`config.mk`:
```
export PLATFORM = asap7
export DESIGN_NAME = rolagem_mensagem_flat
export DESIGN_NICKNAME = d
export VERILOG_FILES = /design/src/rtl/rolagem_mensagem_if.sv /design/src/rtl/rolagem_mensagem.sv /design/src/flat_wrapper.sv
export SDC_FILE = /design/constraint.sdc
export NUM_CORES = 1
export LEC_CHECK = 0
export ABC_AREA = 1
export BUFFER_PORTS_ARGS = -buffer_cell BUFx2_ASAP7_75t_R
export CAP_MARGIN = 20
export CORE_MARGIN = 1.2
export CORE_UTILIZATION = 45
export CORNER = TC
export DETAILED_ROUTE_END_ITERATION = 12
export PLACE_DENSITY = 0.78
export SLEW_MARGIN = 40
export SYNTH_ARGS = -nofsm -noshare
export SYNTH_HDL_FRONTEND = slang
export SYNTH_SLANG_ARGS = --single-unit
```
`constraint.sdc`:
```
# times in ps, capacitances in fF
create_clock -name clk -period 240 [get_ports clk]
set_input_delay 12 -clock clk [delete_from_list [all_inputs] [get_ports clk]]
set_output_delay 12 -clock clk [all_outputs]
set_load 1 [all_outputs]
```
`src/rtl/rolagem_mensagem_if.sv`:
```
// rolagem_mensagem_if -- panel-side bundle of the frame generator.
//   ch1, ch0 : mode switches (raw, asynchronous to clk)
//   ru0..ru4 : row words for rows 0..4, bit 6 = leftmost column C0
//   pos      : current window start column (debug/verification)
// modport slave  : frame generator side (reads switches, drives rows)
// modport master : panel/controller side (drives switches, reads rows)
interface rolagem_mensagem_if;
  logic       ch1;
  logic       ch0;
  logic [6:0] ru0;
  logic [6:0] ru1;
  logic [6:0] ru2;
  logic [6:0] ru3;
  logic [6:0] ru4;
  logic [4:0] pos;

  modport slave (
    input  ch1, ch0,
    output ru0, ru1, ru2, ru3, ru4, pos
  );

  modport master (
    output ch1, ch0,
    input  ru0, ru1, ru2, ru3, ru4, pos
  );
endinterface

```
`src/rtl/rolagem_mensagem.sv`:
```
// rolagem_mensagem -- frame generator for the 5x7 LED dot-matrix panel.
// Shows a fixed message (parameter ROM MSG, 5 bits per column) as blank,
// static, scrolling or blinking depending on the two panel switches.
//   clk : system clock, all state on the rising edge
//   rst : synchronous active-high reset
//   bus : rolagem_mensagem_if.slave (ch1/ch0 in; ru0..ru4, pos out)
module rolagem_mensagem #(
  parameter int                   MSG_LEN  = 24,
  parameter int                   STEP_DIV = 12_500_000,
  parameter logic [5*MSG_LEN-1:0] MSG      = {(5*MSG_LEN){1'b0}}
) (
  input  logic                 clk,
  input  logic                 rst,
  rolagem_mensagem_if.slave    bus
);

  localparam int              PW       = (STEP_DIV > 1) ? $clog2(STEP_DIV) : 1;
  localparam logic [PW-1:0]   PRE_LAST = PW'(STEP_DIV - 1);
  localparam logic [PW-1:0]   PRE_ONE  = PW'(1);
  localparam logic [4:0]      POS_LAST = 5'(MSG_LEN - 1);
  localparam logic [5:0]      LEN6     = 6'(MSG_LEN);

  typedef enum logic [1:0] {
    BLANK  = 2'b00,
    STATIC = 2'b01,
    SCROLL = 2'b10,
    BLINK  = 2'b11
  } modeT;

  // Seven-column window starting at column 'start'; row r, bit (6-k) = bit r
  // of message column (start + k) mod MSG_LEN. One subtraction suffices
  // because start < MSG_LEN and k <= 6 < MSG_LEN.
  function automatic logic [4:0][6:0] windowRows(input logic [4:0] start);
    logic [5:0]      idx;
    logic [4:0]      col;
    logic [4:0][6:0] rows;
    rows = {5{7'h00}};
    for (int k = 0; k < 7; k++) begin
      idx = {1'b0, start} + 6'(k);
      if (idx >= LEN6) begin
        idx = idx - LEN6;
      end else begin
        idx = idx;
      end
      col = 5'(MSG >> (5 * idx));
      for (int r = 0; r < 5; r++) begin
        rows[r][6-k] = col[r];
      end
    end
    return rows;
  endfunction

  logic [1:0]      chS1;
  logic [1:0]      chS2;
  modeT            modo;
  logic [PW-1:0]   preCnt;
  logic [4:0]      pos;
  logic            hidden;
  logic [4:0][6:0] rowR;

  modeT            modeNext;
  logic            modeChg;
  logic            tick;
  logic [PW-1:0]   preNext;
  logic [4:0]      posNext;
  logic            hiddenNext;
  logic [4:0][6:0] window;
  logic [4:0][6:0] rowNext;

  // Next-state and next-output logic; rows are built from the next-state
  // values so the registered outputs always match the registered pos/mode.
  always_comb begin
    modeNext   = modeT'(chS2);
    modeChg    = (modeNext != modo);
    tick       = (preCnt == PRE_LAST);
    preNext    = preCnt;
    posNext    = pos;
    hiddenNext = hidden;
    if (modeChg) begin
      // a tick landing on the mode-change edge is dropped
      preNext    = {PW{1'b0}};
      posNext    = 5'd0;
      hiddenNext = 1'b0;
    end else begin
      preNext = tick ? {PW{1'b0}} : preCnt + PRE_ONE;
      case (modo)
        SCROLL: begin
          hiddenNext = 1'b0;
          if (tick) begin
            posNext = (pos == POS_LAST) ? 5'd0 : pos + 5'd1;
          end else begin
            posNext = pos;
          end
        end
        BLINK: begin
          posNext = 5'd0;
          if (tick) begin
            hiddenNext = ~hidden;
          end else begin
            hiddenNext = hidden;
          end
        end
        default: begin
          posNext    = 5'd0;
          hiddenNext = 1'b0;
        end
      endcase
    end

    window  = windowRows(posNext);
    rowNext = window;
    case (modeNext)
      BLANK:   rowNext = {5{7'h00}};
      BLINK: begin
        if (hiddenNext) begin
          rowNext = {5{7'h00}};
        end else begin
          rowNext = window;
        end
      end
      default: rowNext = window;
    endcase
  end

  // Switch synchroniser, mode/prescaler/window state and registered rows.
  always_ff @(posedge clk) begin
    if (rst) begin
      chS1   <= 2'b00;
      chS2   <= 2'b00;
      modo   <= BLANK;
      preCnt <= {PW{1'b0}};
      pos    <= 5'd0;
      hidden <= 1'b0;
      rowR   <= {5{7'h00}};
    end else begin
      chS1   <= {bus.ch1, bus.ch0};
      chS2   <= chS1;
      modo   <= modeNext;
      preCnt <= preNext;
      pos    <= posNext;
      hidden <= hiddenNext;
      rowR   <= rowNext;
    end
  end

  assign bus.ru0 = rowR[0];
  assign bus.ru1 = rowR[1];
  assign bus.ru2 = rowR[2];
  assign bus.ru3 = rowR[3];
  assign bus.ru4 = rowR[4];
  assign bus.pos = pos;

endmodule

```
`src/flat_wrapper.sv`:
```
// flat-port wrapper written by rule: the top's interface ports become plain ports
module rolagem_mensagem_flat 
#(
  parameter int                   MSG_LEN  = 24,
  parameter int                   STEP_DIV = 12_500_000,
  parameter logic [5*MSG_LEN-1:0] MSG      = {(5*MSG_LEN){1'b0}}
)
  (clk, rst, bus_ch1, bus_ch0, bus_ru0, bus_ru1, bus_ru2, bus_ru3, bus_ru4, bus_pos);
  rolagem_mensagem_if bus_i ();
  input  logic clk;
  input  logic rst;
  input wire logic [$bits(bus_i.ch1)-1:0] bus_ch1;
  input wire logic [$bits(bus_i.ch0)-1:0] bus_ch0;
  output wire logic [$bits(bus_i.ru0)-1:0] bus_ru0;
  output wire logic [$bits(bus_i.ru1)-1:0] bus_ru1;
  output wire logic [$bits(bus_i.ru2)-1:0] bus_ru2;
  output wire logic [$bits(bus_i.ru3)-1:0] bus_ru3;
  output wire logic [$bits(bus_i.ru4)-1:0] bus_ru4;
  output wire logic [$bits(bus_i.pos)-1:0] bus_pos;
  assign bus_i.ch1 = bus_ch1;
  assign bus_i.ch0 = bus_ch0;
  assign bus_ru0 = bus_i.ru0;
  assign bus_ru1 = bus_i.ru1;
  assign bus_ru2 = bus_i.ru2;
  assign bus_ru3 = bus_i.ru3;
  assign bus_ru4 = bus_i.ru4;
  assign bus_pos = bus_i.pos;
  rolagem_mensagem #(.MSG_LEN(MSG_LEN), .STEP_DIV(STEP_DIV), .MSG(MSG)) u_core (.clk(clk), .rst(rst), .bus(bus_i));
endmodule
```
# Word level (Yosys, flattened, before mapping)
# Index checks and enable logic that the tools add are counted.
[totals]
output_inout_bits = 40
ff_bits = 71
elab_cells = 72
[op_classes]
reduce_logical = 2
muxes = 16
shifts = 7
mul = 7
order_cmp = 7
bitwise_logic = 1
n_addsub = 15
n_eq_ne = 6
[ops]
columns = ["operator", "n"]
rows = [
  ["$pmux W35 S2", 1],
  ["$mul A3 B6 Y9 const A", 7],
  ["$shr A1 B9 Y5 const A", 7],
  ["$mux W6", 7],
  ["$ge A6 B5 Y1 const B", 6],
  ["$sub A6 B5 Y6 const B", 6],
  ["$mux W35", 1],
  ["$add A24 B1 Y24 const B", 1],
  ["$eq A24 B24 Y1 const B", 1],
  ["$mux W5", 4],
  ["$add A5 B3 Y6 const B", 3],
  ["$add A5 B2 Y6 const B", 2],
  ["$add A5 B1 Y6 const B", 1],
  ["$eq A2 B2 Y1 const B", 3],
  ["$sub A5 B5 Y6 const B", 1],
  ["$add A5 B1 Y5 const B", 1],
  ["$eq A5 B5 Y1 const B", 1],
  ["$ge A5 B5 Y1 const B", 1],
  ["$mux W1", 3],
  ["$reduce_or A3 Y1", 1],
  ["$logic_not A2 Y1", 1],
  ["$ne A2 B2 Y1", 1],
  ["$not A1 Y1", 1],
]

# Depth between registers and ports, before layout
# Gate-level depths: netlist of the first run.
[logic_depth]
word_depth = 12
ltp_mapped = 9
ltp_nobuf = 9

# Worst setup path before layout of the first run
# OpenSTA, ideal clock, no wires.
[synth_path]
path_kind = "register -> register"
startpoint = "reg u_core.preCnt[0]"
endpoint = "reg u_core.preCnt[4]"
stages_incl_launch_ff = 9
path_buffers = 1
t_required_ps = 220.0
setup_slack_ps = -22.6
t_arrival_ps = 242.6
cell_sequence = "DFFHQNx1 NOR2x2 NAND2x2 NOR2x2 NAND2x2 NOR2x2 NOR2x2 BUFx12f AND3x4"
[synth_via]
elab_chain_cells = 2
elab_cells_between_ends = 3
[synth_lines]
columns = ["element", "line", "source"]
rows = [
  ["start, declared", "rolagem_mensagem.sv:56", "logic [PW-1:0] preCnt;"],
  ["start signal, assigned", "rolagem_mensagem.sv:131", "preCnt <= {PW{1'b0}};"],
  ["start signal, assigned", "rolagem_mensagem.sv:139", "preCnt <= preNext;"],
  ["branches (longest 2 deep; another with $add A24 B1 Y24)", "-", ""],
]
# Parallel ways; which one is timed is not known.
# A chain may end at the register's enable or synchronous reset.

# Worst setup path after layout of the first run
[layout_path]
startpoint = "reg u_core.preCnt[15]"
endpoint = "reg u_core.preCnt[7]"
[layout_via]
elab_chain_cells = 2
[layout_lines]
columns = ["element", "line", "source"]
rows = [
  ["$eq A24 B24 Y1", "rolagem_mensagem.sv:75", "tick = (preCnt == PRE_LAST);"],
  ["$reduce_or A3 Y1 (no source line)", "-", ""],
]
# No other way between the ends.

==> metrics.txt, run 1 <==
RSZ-0062 raised after global routing true; first-pass GRT wire length about 870 um; Final Hold Vio Count 0; Post-Layout Cell Count 392; period utilisation layout 1.01; fin. max-slew vios 0; Root Buffer BUFx2; Lkg Pwr around 39 nW; post-synth top area share 0.316; end point of the critical path u_core.preCnt[7]; CTS tree done; CP required 281 ps; final worst slack -1.99 ps; yosys warns 1; Core ar. ~68 sq um; Worst-Skew Late Latency around 55 ps; post-route ant nets 0; switch share 0.227; Die H roughly 11 um; worst slew pin tran 57.6 ps; Placement Cell Area between 30 and 40 sq um; Vias/cell ~5.4; M2 usage 0.113; Reg-to-Reg Start u_core.preCnt[15]; multi-input logic area about 18 sq um; average cell area after synthesis about 0.12 sq um; Worst Setup SP u_core.preCnt[15]; CP cell instances INVx1 > NAND2x1 > NOR2x1 > NAND3x1 > NOR2x2 > NOR2x2 > AND3x4; Final Skew between 6 and 7 ps; startpoint class of the critical path register; R2R setup slack -2 ps; vias in the first global route just over 2000; WS Path Type register to register; synth cell count leaders BUFx2 (37), NAND2x1 (37), DFFHQNx1 (35); GRT M3 Usage 0.111; total power between 0.3 and 0.4 mW; final setup fails 5; share of layout cells above drive strength 1 0.352; gpl congestion about 0.54; sequential power share 0.507; CTS H-tree depth 2; sequential area share after synthesis 0.316; Crit path top cell by count NOR2x2; dominant synthesized flop cell DFFHQNx1; Sequential Area between 10 and 15 sq um; PortBufs 8; post-synth top area cell DFFHQNx1; Synth Instances about 270; Rel. slew slack 0.820; Arr. time, crit path approximately 280 ps; total global-route track usage 0.0549; Max VDD drop 3.58 mV; Finished Cell Area 39.6 sq um; Worst path slowest cell DFFHQNx1; Switch Pwr 0.0786 mW; maximum clock path buffer count 2; Routed Wire Length roughly 520 um; P_int 0.267 mW; Inserted Diodes 0; Die Area 118 sq um; synthesized area between 30 and 40 sq um; Cell variety after synth 22; clock sink total 35; Rows 30; Fill cells 362; 1st-iter DRT viols 24; RR Endpoint u_core.preCnt[7]; Crit. End Element register; clock share of power 0.421; crit-path max FO 7; FF+latch count, synth 35; failing checks negative setup slack; clock slew at reported path FFs between 30 and 40 ps; length in cells of the worst reg-to-reg path 7; Gate power share 0.071; Fmax roughly 4100 MHz; routed length per instance approximately 1.3 um; vias between 2000 and 2500; HP Class input port to register; crit-path max cell delay ~62 ps; grt total ovfl 0; DRC Markers 0; GR Layer Usage M4 0.0176; WHS around 8.4 ps; die width around 11 um; post-placement cell count about 370; cts bufs inserted 5; count of maximum capacitance violations 0; nets roughly 340; run status finished with violations; initial core utilization 0.473; Post-synth ARST share 0; Ports 44; Place WS -7.28 ps; Area growth syn-to-layout 22.7%; pwr dens between 8000 and 9000 mW/mm^2; largest net degree at the start of global routing 12; grt peak-use layer M2; crit path time final between 200 and 250 ps; first drt pass iteration count 2; dpl hpwl around 400 um; Synth area leaders DFFHQNx1 (32%), NAND2x1 (10%), NOR2x1 (8.7%), BUFx2 (8.4%), AND3x4 (5.7%)
==> cells by family after synthesis <==
family / synth area share
flip-flops: 0.316
XOR/XNOR: 0.0397
buffers and inverters: 0.141
AO/OA/AOI/OAI: 0.0858
other: 0.00136
AND/OR/NAND/NOR: 0.416
==> worst max-delay path, delay by kind of cell (launching register included) <==
kind                   cells  cell delay (ps)
and+or+nand+nor            6              147
DFF                        1               62
buffers and inverters      1               16
==> state kept, by name (all words and copies together) (netlist names) <==
register,flops
u_core.bus.pos,5
u_core.chS1,2
u_core.chS2,2
u_core.modo,2
u_core.preCnt,24
==> layout make-up <==
cell class	instances	share of cell area
clock buffers	8	0.0272
inverters	34	0.0383
multi-input cells	158	0.452
flip-flops and latches	35	0.258
well taps	60	0.0442
tie cells	35	0.0386
repair buffers	62	0.142
==> cell usage in the layout, fill, tap and decap left out, types with 2 or more instances in the layout <==
cell type	Yosys	layout
AND2x2	10	10
NAND2x1	37	35
NAND3x1	7	6
DFFHQNx1	35	35
XOR2x2	7	7
NOR2x2	7	8
BUFx6f	0	7
NOR3x1	3	3
AND3x1	12	11
INVx2	2	2
OAI21x1	11	11
TIELOx1	1	35
AOI21x1	12	12
NAND2x2	5	7
NOR2x1	32	32
INVx1	32	32
AND3x4	9	9
BUFx2	37	21
OR3x1	3	2
BUFx3	1	39
==> worst min-delay path by stage <==
stage	slack, ps	cells after the start	startpoint	endpoint
6_report	8	4	bus_ch0	u_core.chS1[0]
3_5_place_dp	35	2	rst	u_core.chS2[0]
3_3_place_gp	35	2	rst	u_core.chS2[0]
2_1_floorplan	19	1	bus_ch0	u_core.chS1[0]
4_1_cts	6	4	bus_ch0	u_core.chS1[0]
5_1_grt	4	4	bus_ch0	u_core.chS1[0]
==> power groups by stage <==
stage	registers (mW)	logic, mW	clock network (mW)
finish	0.175	0.0246	0.146
global route	0.175	0.0264	0.152
CTS	0.175	0.0238	0.146
detailed placement	0.183	0.0212	0
global placement	0.183	0.0210	0
floorplan	0.183	0.0282	0
==> metrics by stage <==
| step | util | TNS (ps) |
|---|---|---|
| floorplan | - | -198 |
| global placement | 0.536 | -35.1 |
| detailed placement | 0.536 | -82.2 |
| CTS | 0.570 | -1.13 |
| global route | 0.581 | -107 |
| finish | 0.581 | -7.41 |
==> layer usage <==
metal  up-vias  wire length, um
M2        1112              204
M5           0               27
M6           0                0
M1         876                -
M4          36               28
M3          75              257
M7           -                0
==> repair_timing <==
item / 4_1_cts / 5_1_grt
setup buffers: 4 / 7
setup endpoints to repair: 16 / 28
hold endpoints to repair: 6 / 0
gates resized for setup: 4 / 4
gates cloned: 1 / 0
hold buffers: 7 / 0
pin swaps: 8 / 11
No activity file was read; power rests on OpenSTA's default activity.
==> run 2, diff against run 1 <==
- CORE_UTILIZATION: 45 -> 40
- PLACE_DENSITY: 0.78 -> 0.72
==> metrics.txt, run 2 (same netlist as run 1, synthesis figures left out) <==
die width 11.4 um (was 10.9 um); clock share of power 0.399 (was 0.421); Reg-to-Reg Start u_core.preCnt[1] (was u_core.preCnt[15]); dpl hpwl 400 um (was 390 um); WS Path Type register to register (unchanged); CP required 282 ps (was 281 ps); P_int 0.256 mW (was 0.267 mW); Crit. End Element register (unchanged); routed length per instance 1.26 um (was 1.32 um); Worst-Skew Late Latency 53 ps (was 55 ps); Fill cells 410 (was 362); length in cells of the worst reg-to-reg path 7 (unchanged); RR Endpoint u_core.preCnt[10] (was u_core.preCnt[7]); Ports 44 (unchanged); Worst path slowest cell DFFHQNx1 (unchanged); RSZ-0062 raised after global routing true (unchanged); Largest regs u_core.preCnt: 24 flops, u_core.bus.pos: 5 flops (unchanged); most common cell after layout, fill and taps aside BUFx3 (unchanged); sequential power share 0.528 (was 0.507); period utilisation layout 1.02 (was 1.01); count of maximum capacitance violations 0 (unchanged); Area growth syn-to-layout 23.5% (was 22.7%); Worst Hold Endpoint u_core.chS1[1] (was u_core.chS1[0]); Post-Layout Cell Count 396 (was 392); total power 0.332 mW (was 0.346 mW); share of layout cells above drive strength 1 0.358 (was 0.352); grt total ovfl 0 (unchanged); Core ar. 77.0 sq um (was 68.2 sq um); Switch Pwr 0.0759 mW (was 0.0786 mW); post-route ant nets 0 (unchanged); final worst slack -3.72 ps (was -1.99 ps); Arr. time, crit path 286 ps (was 283 ps); vias 2028 (was 2099); cts bufs inserted 5 (unchanged); Place WS -8.89 ps (was -7.28 ps); Max VDD drop 2.73 mV (was 3.58 mV); CTS H-tree depth 2 (unchanged); Buf+Inv Stages, Crit Path 0 (was 1); CP cell instances NOR2x2 > NAND2x2 > NOR2x2 > NAND2x2 > NOR2x2 > NOR2x2 > AND3x4 (was INVx1 > NAND2x1 > NOR2x1 > NAND3x1 > NOR2x2 > NOR2x2 > AND3x4); Rel. slew slack 0.804 (was 0.820); Die H 11.4 um (was 10.9 um); Root Buffer BUFx2 (unchanged); crit-path max FO 7 (unchanged); crit path time final 244 ps (was 242 ps); Gate power share 0.072 (was 0.071); post-placement cell count 373 (was 365); startpoint class of the critical path register (unchanged); WHS 6.00 ps (was 8.44 ps); WHS Path Cells 4 (unchanged); Reg with most FFs u_core.preCnt (unchanged); PortBufs 8 (unchanged); delay-heaviest family, CP simple AND/OR/NAND/NOR gates (unchanged); switch share 0.229 (was 0.227); clock slew at reported path FFs 35 ps (was 38 ps); Rows 32 (was 30); first drt pass iteration count 2 (unchanged); clock sink total 35 (unchanged); largest net degree at the start of global routing 12 (unchanged); Sequential Area 10.2 sq um (unchanged); Inserted Diodes 0 (unchanged); Final Hold Vio Count 0 (unchanged); worst slew pin tran 62.8 ps (was 57.6 ps); gpl congestion 0.534 (was 0.542); DRC Markers 0 (unchanged); Crit path top cell by count NOR2x2 (unchanged); Final Skew 5.02 ps (was 6.52 ps); Vias/cell 5.12 (was 5.35); first-pass GRT wire length 828 um (was 865 um); CTS tree done (unchanged); failing checks negative setup slack (unchanged); maximum clock path buffer count 2 (unchanged); Lkg Pwr 38.5 nW (was 38.6 nW); HP Class input port to register (unchanged); nets 335 (unchanged); initial core utilization 0.419 (was 0.473); Fmax 4100 MHz (was 4130 MHz); 1st-iter DRT viols 36 (was 24); crit-path max cell delay 68 ps (was 62 ps); final setup fails 10 (was 5); hold path startpoint bus_ch1 (was bus_ch0); fin. max-slew vios 0 (unchanged); run status finished with violations (unchanged); pwr dens 8330 mW/mm^2 (was 8720 mW/mm^2); total global-route track usage 0.0502 (was 0.0549); vias in the first global route 2016 (was 2030); Die Area 130 sq um (was 118 sq um); setup TNS -14.9 ps (was -7.41 ps); R2R setup slack -4 ps (was -2 ps); max reg flops 24 (unchanged); Routed Wire Length 498 um (was 516 um); most frequent cells in the layout BUFx3 (41), TIELOx1 (35), DFFHQNx1 (35) (was BUFx3 (39), NAND2x1 (35), TIELOx1 (35), DFFHQNx1 (35)); multi-input logic area 18.2 sq um (was 17.9 sq um)
## run 2: cell types whose count changed in the layout (fill, tap and decap cells not counted), moves of 2 or more
cell	previous run	this run
BUFx3	39	41
BUFx10	1	3
NAND2x1	35	33
NAND2x2	7	9
## run 2: layout make-up
cell class,count,area share
Inverter,34,0.0380
Clock buffer,8,0.0245
Timing Repair Buffer,62,0.139
Multi-Input combinational cell,158,0.457
Sequential cell,35,0.256
Tap cell,64,0.0468
Tie cell,35,0.0384
## run 2: repair_timing
item | CTS | global route
resized for setup | 2 | 8
cloned | 1 | 0
pin swaps | 5 | 15
endpoints found under the setup margin | 21 | 29
hold endpoints to repair | 6 | 0
setup buffers | 3 | 4
hold buffers | 7 | 0
## run 2: how the worst max path moves through the flow
| stage | endpoint | start | slack (ps) | cells past startpoint |
|---|---|---|---|---|
| floorplan | u_core.preCnt[4] | u_core.preCnt[0] | -18 | 8 |
| global placement | u_core.preCnt[9] | u_core.preCnt[11] | -6 | 7 |
| detailed placement | u_core.preCnt[9] | u_core.preCnt[11] | -9 | 7 |
| CTS | u_core.preCnt[6] | u_core.preCnt[11] | -8 | 7 |
| global route | u_core.preCnt[9] | u_core.preCnt[1] | -14 | 7 |
| finish | u_core.preCnt[10] | u_core.preCnt[1] | -4 | 7 |
## run 2: metal layers
metal  vias to the layer above  GRT usage  share of wire  wire [um]
M5                           0     0.0283          0.074         37
M3                          70     0.0955           0.46        231
M6                           0          0              0          0
M7                           -          0              0          0
M4                          33     0.0187          0.074         37
M2                        1050      0.104           0.39        192
M1                         875          -              -          -
## run 2: power groups by stage
stage / sequential [mW] / clock [mW] / combinational (mW)
floorplan: 0.183 / 0 / 0.0282
global route: 0.175 / 0.141 / 0.0257
detailed placement: 0.183 / 0 / 0.0205
CTS: 0.175 / 0.135 / 0.0231
global placement: 0.183 / 0 / 0.0205
finish: 0.175 / 0.133 / 0.0240
## run 2: tightest hold or removal path: stages
cell and delay [ps]:
BUFx2 15, BUFx2 17, BUFx2 17, AND2x2 19
## run 2: stage by stage
| stage | utilization | instance area (sq um) |
|---|---|---|
| 2_1_floorplan | - | 33.9 |
| 3_3_place_gp | 0.480 | 37.0 |
| 3_5_place_dp | 0.480 | 37.0 |
| 4_1_cts | 0.505 | 38.9 |
| 5_1_grt | 0.518 | 39.9 |
| 6_report | 0.518 | 39.9 |
==> run 3, diff against run 2 <==
- BUFFER_PORTS_ARGS: -buffer_cell BUFx2_ASAP7_75t_R -> unset
- DONT_BUFFER_PORTS: unset -> 1
- PLACE_DENSITY: 0.72 -> 0.67
==> metrics.txt, run 3 (same netlist as run 1, synthesis figures left out) <==
Rel. slew slack 0.781 (was 0.804); dpl hpwl 394 um (was 400 um); WHS Path Cells 4 (unchanged); first drt pass iteration count 2 (unchanged); share of layout cells above drive strength 1 0.326 (was 0.358); most frequent cells in the layout BUFx3 (37), TIELOx1 (35), DFFHQNx1 (35) (was BUFx3 (41), TIELOx1 (35), DFFHQNx1 (35)); Reg-to-Reg Start u_core.preCnt[1] (unchanged); length in cells of the worst reg-to-reg path 8 (was 7); total power 0.278 mW (was 0.332 mW); delay-heaviest family, CP simple AND/OR/NAND/NOR gates (unchanged); M2 usage 0.105 (was 0.104); Ports 44 (unchanged); Worst Hold Endpoint u_core.chS1[0] (was u_core.chS1[1]); Fmax 4070 MHz (was 4100 MHz); Die H 11.4 um (unchanged); Post-Layout Cell Count 383 (was 396); initial core utilization 0.419 (unchanged); Worst-Skew Late Latency 51 ps (was 53 ps); Inserted Diodes 0 (unchanged); max reg flops 24 (unchanged); run status finished with violations (unchanged); clock slew at reported path FFs 30 ps (was 35 ps); hold path startpoint bus_ch0 (was bus_ch1); CP cell instances NOR2x2 > NAND2x2 > NOR2x2 > NAND2x2 > NOR2x2 > BUFx3 > XOR2x2 > NOR2x1 (was NOR2x2 > NAND2x2 > NOR2x2 > NAND2x2 > NOR2x2 > NOR2x2 > AND3x4); WHS 9.99 ps (was 6.00 ps); Root Buffer BUFx2 (unchanged); sequential power share 0.631 (was 0.528); largest net degree at the start of global routing 12 (unchanged); CP required 278 ps (was 282 ps); setup TNS -20.6 ps (was -14.9 ps); Worst path slowest cell DFFHQNx1 (unchanged); Area growth syn-to-layout 17.3% (was 23.5%); crit-path max FO 5 (was 7); GRT M3 Usage 0.0902 (was 0.0955); pwr dens 7350 mW/mm^2 (was 8330 mW/mm^2); post-route ant nets 0 (unchanged); Final Hold Vio Count 0 (unchanged); Placement Cell Area 36.0 sq um (was 37.0 sq um); Largest regs u_core.preCnt: 24 flops, u_core.bus.pos: 5 flops (unchanged); Fill cells 419 (was 410); R2R setup slack -6 ps (was -4 ps); routed length per instance 1.29 um (was 1.26 um); Rows 32 (unchanged); maximum clock path buffer count 2 (unchanged); die width 11.4 um (unchanged); startpoint class of the critical path register (unchanged); final worst slack -5.68 ps (was -3.72 ps); P_int 0.208 mW (was 0.256 mW); HP Class input port to register (unchanged); Crit path top cell by count NOR2x2 (unchanged); nets 324 (was 335); cts bufs inserted 5 (unchanged); final setup fails 9 (was 10); post-placement cell count 361 (was 373); switch share 0.252 (was 0.229); failing checks negative setup slack (unchanged); total global-route track usage 0.0491 (was 0.0502); vias 2006 (was 2028); CTS H-tree depth 2 (unchanged); Crit. End Element register (unchanged); WS Path Type register to register (unchanged); CTS tree done (unchanged); Finished Cell Area 37.8 sq um (was 39.9 sq um); clock share of power 0.285 (was 0.399); Lkg Pwr 34.8 nW (was 38.5 nW); RSZ-0062 raised after global routing true (unchanged); count of maximum capacitance violations 0 (unchanged); clock sink total 35 (unchanged); Vias/cell 5.24 (was 5.12); grt total ovfl 0 (unchanged); 1st-iter DRT viols 29 (was 36); GR Layer Usage M4 0.0222 (was 0.0187); gpl congestion 0.543 (was 0.534); most common cell after layout, fill and taps aside BUFx3 (unchanged); Routed Wire Length 494 um (was 498 um); Arr. time, crit path 284 ps (was 286 ps); crit path time final 246 ps (was 244 ps); Gate power share 0.084 (was 0.072); worst slew pin tran 70.2 ps (was 62.8 ps); Max VDD drop 2.35 mV (was 2.73 mV); PortBufs 0 (was 8); Switch Pwr 0.0700 mW (was 0.0759 mW); Sequential Area 10.2 sq um (unchanged); first-pass GRT wire length 804 um (was 828 um); Core ar. 77.0 sq um (unchanged); period utilisation layout 1.02 (about the same); Reg with most FFs u_core.preCnt (unchanged); Final Skew 3.78 ps (was 5.02 ps); vias in the first global route 1865 (was 2016); DRC Markers 0 (unchanged); Buf+Inv Stages, Crit Path 1 (was 0); RR Endpoint u_core.bus.pos[0] (was u_core.preCnt[10]); fin. max-slew vios 0 (unchanged); grt peak-use layer M2 (unchanged); Die Area 130 sq um (unchanged); multi-input logic area 17.8 sq um (was 18.2 sq um); crit-path max cell delay 67 ps (was 68 ps)
-- run 3: cell types whose count changed in the layout (fill, tap and decap cells not counted) --
cell,before,now
AND3x1,11,12
AND3x4,10,9
BUFx10,3,0
BUFx2,20,17
BUFx3,41,37
BUFx6f,6,3
INVx1,32,30
INVx2,2,4
NAND2x1,33,34
NAND2x2,9,8
NAND3x1,5,7
NAND3x2,2,0
-- run 3: worst register-to-register path: stages, from the launching register on --
cell and delay [ps]:
DFFHQNx1 67, NOR2x2 26, NAND2x2 20, NOR2x2 16, NAND2x2 16, NOR2x2 16
BUFx3 30, XOR2x2 31, NOR2x1 11
-- run 3: area by class of cell --
class                           count  share of cell area
Tie cell                           35              0.0404
Clock buffer                        6              0.0116
Sequential cell                    35               0.270
Inverter                           34              0.0408
Tap cell                           64              0.0493
Timing Repair Buffer               51               0.118
Multi-Input combinational cell    158               0.470
-- run 3: worst max-delay path by stage --
stage	depth (start not counted)	endpoint	startpoint
6_report	8	u_core.bus.pos[0]	u_core.preCnt[1]
5_1_grt	7	u_core.preCnt[5]	u_core.preCnt[1]
4_1_cts	8	u_core.bus.pos[0]	u_core.preCnt[1]
3_5_place_dp	7	u_core.preCnt[7]	u_core.preCnt[1]
3_3_place_gp	7	u_core.preCnt[9]	u_core.preCnt[0]
2_1_floorplan	8	u_core.preCnt[4]	u_core.preCnt[0]
-- run 3: power by group through the flow --
stage	combinational [mW]	sequential (mW)	clock, mW
4_1_cts	0.0229	0.175	0.0819
3_3_place_gp	0.0192	0.183	0
5_1_grt	0.0250	0.176	0.0867
3_5_place_dp	0.0192	0.183	0
6_report	0.0233	0.176	0.0793
2_1_floorplan	0.0282	0.183	0
-- run 3: routing by layer --
| metal | share of wire | routed length (um) |
|---|---|---|
| M2 | 0.39 | 192 |
| M3 | 0.44 | 219 |
| M4 | 0.093 | 46 |
| M5 | 0.073 | 36 |
| M6 | 0 | 0 |
| M7 | 0 | 0 |
-- run 3: per-stage QoR --
step,util,setup WS (ps)
floorplan,-,-18.5
global placement,0.467,-4.47
detailed placement,0.467,-8.60
CTS,0.484,-5.71
global route,0.492,-14.7
finish,0.492,-5.68
-- run 3: what timing repair did --
action | in CTS | in global routing
cloned | 1 | 0
hold buffers | 11 | 0
setup endpoints to repair | 15 | 29
gates resized for setup | 0 | 5
setup buffers | 0 | 4
hold endpoints to repair | 6 | 0
pin swaps | 1 | 9
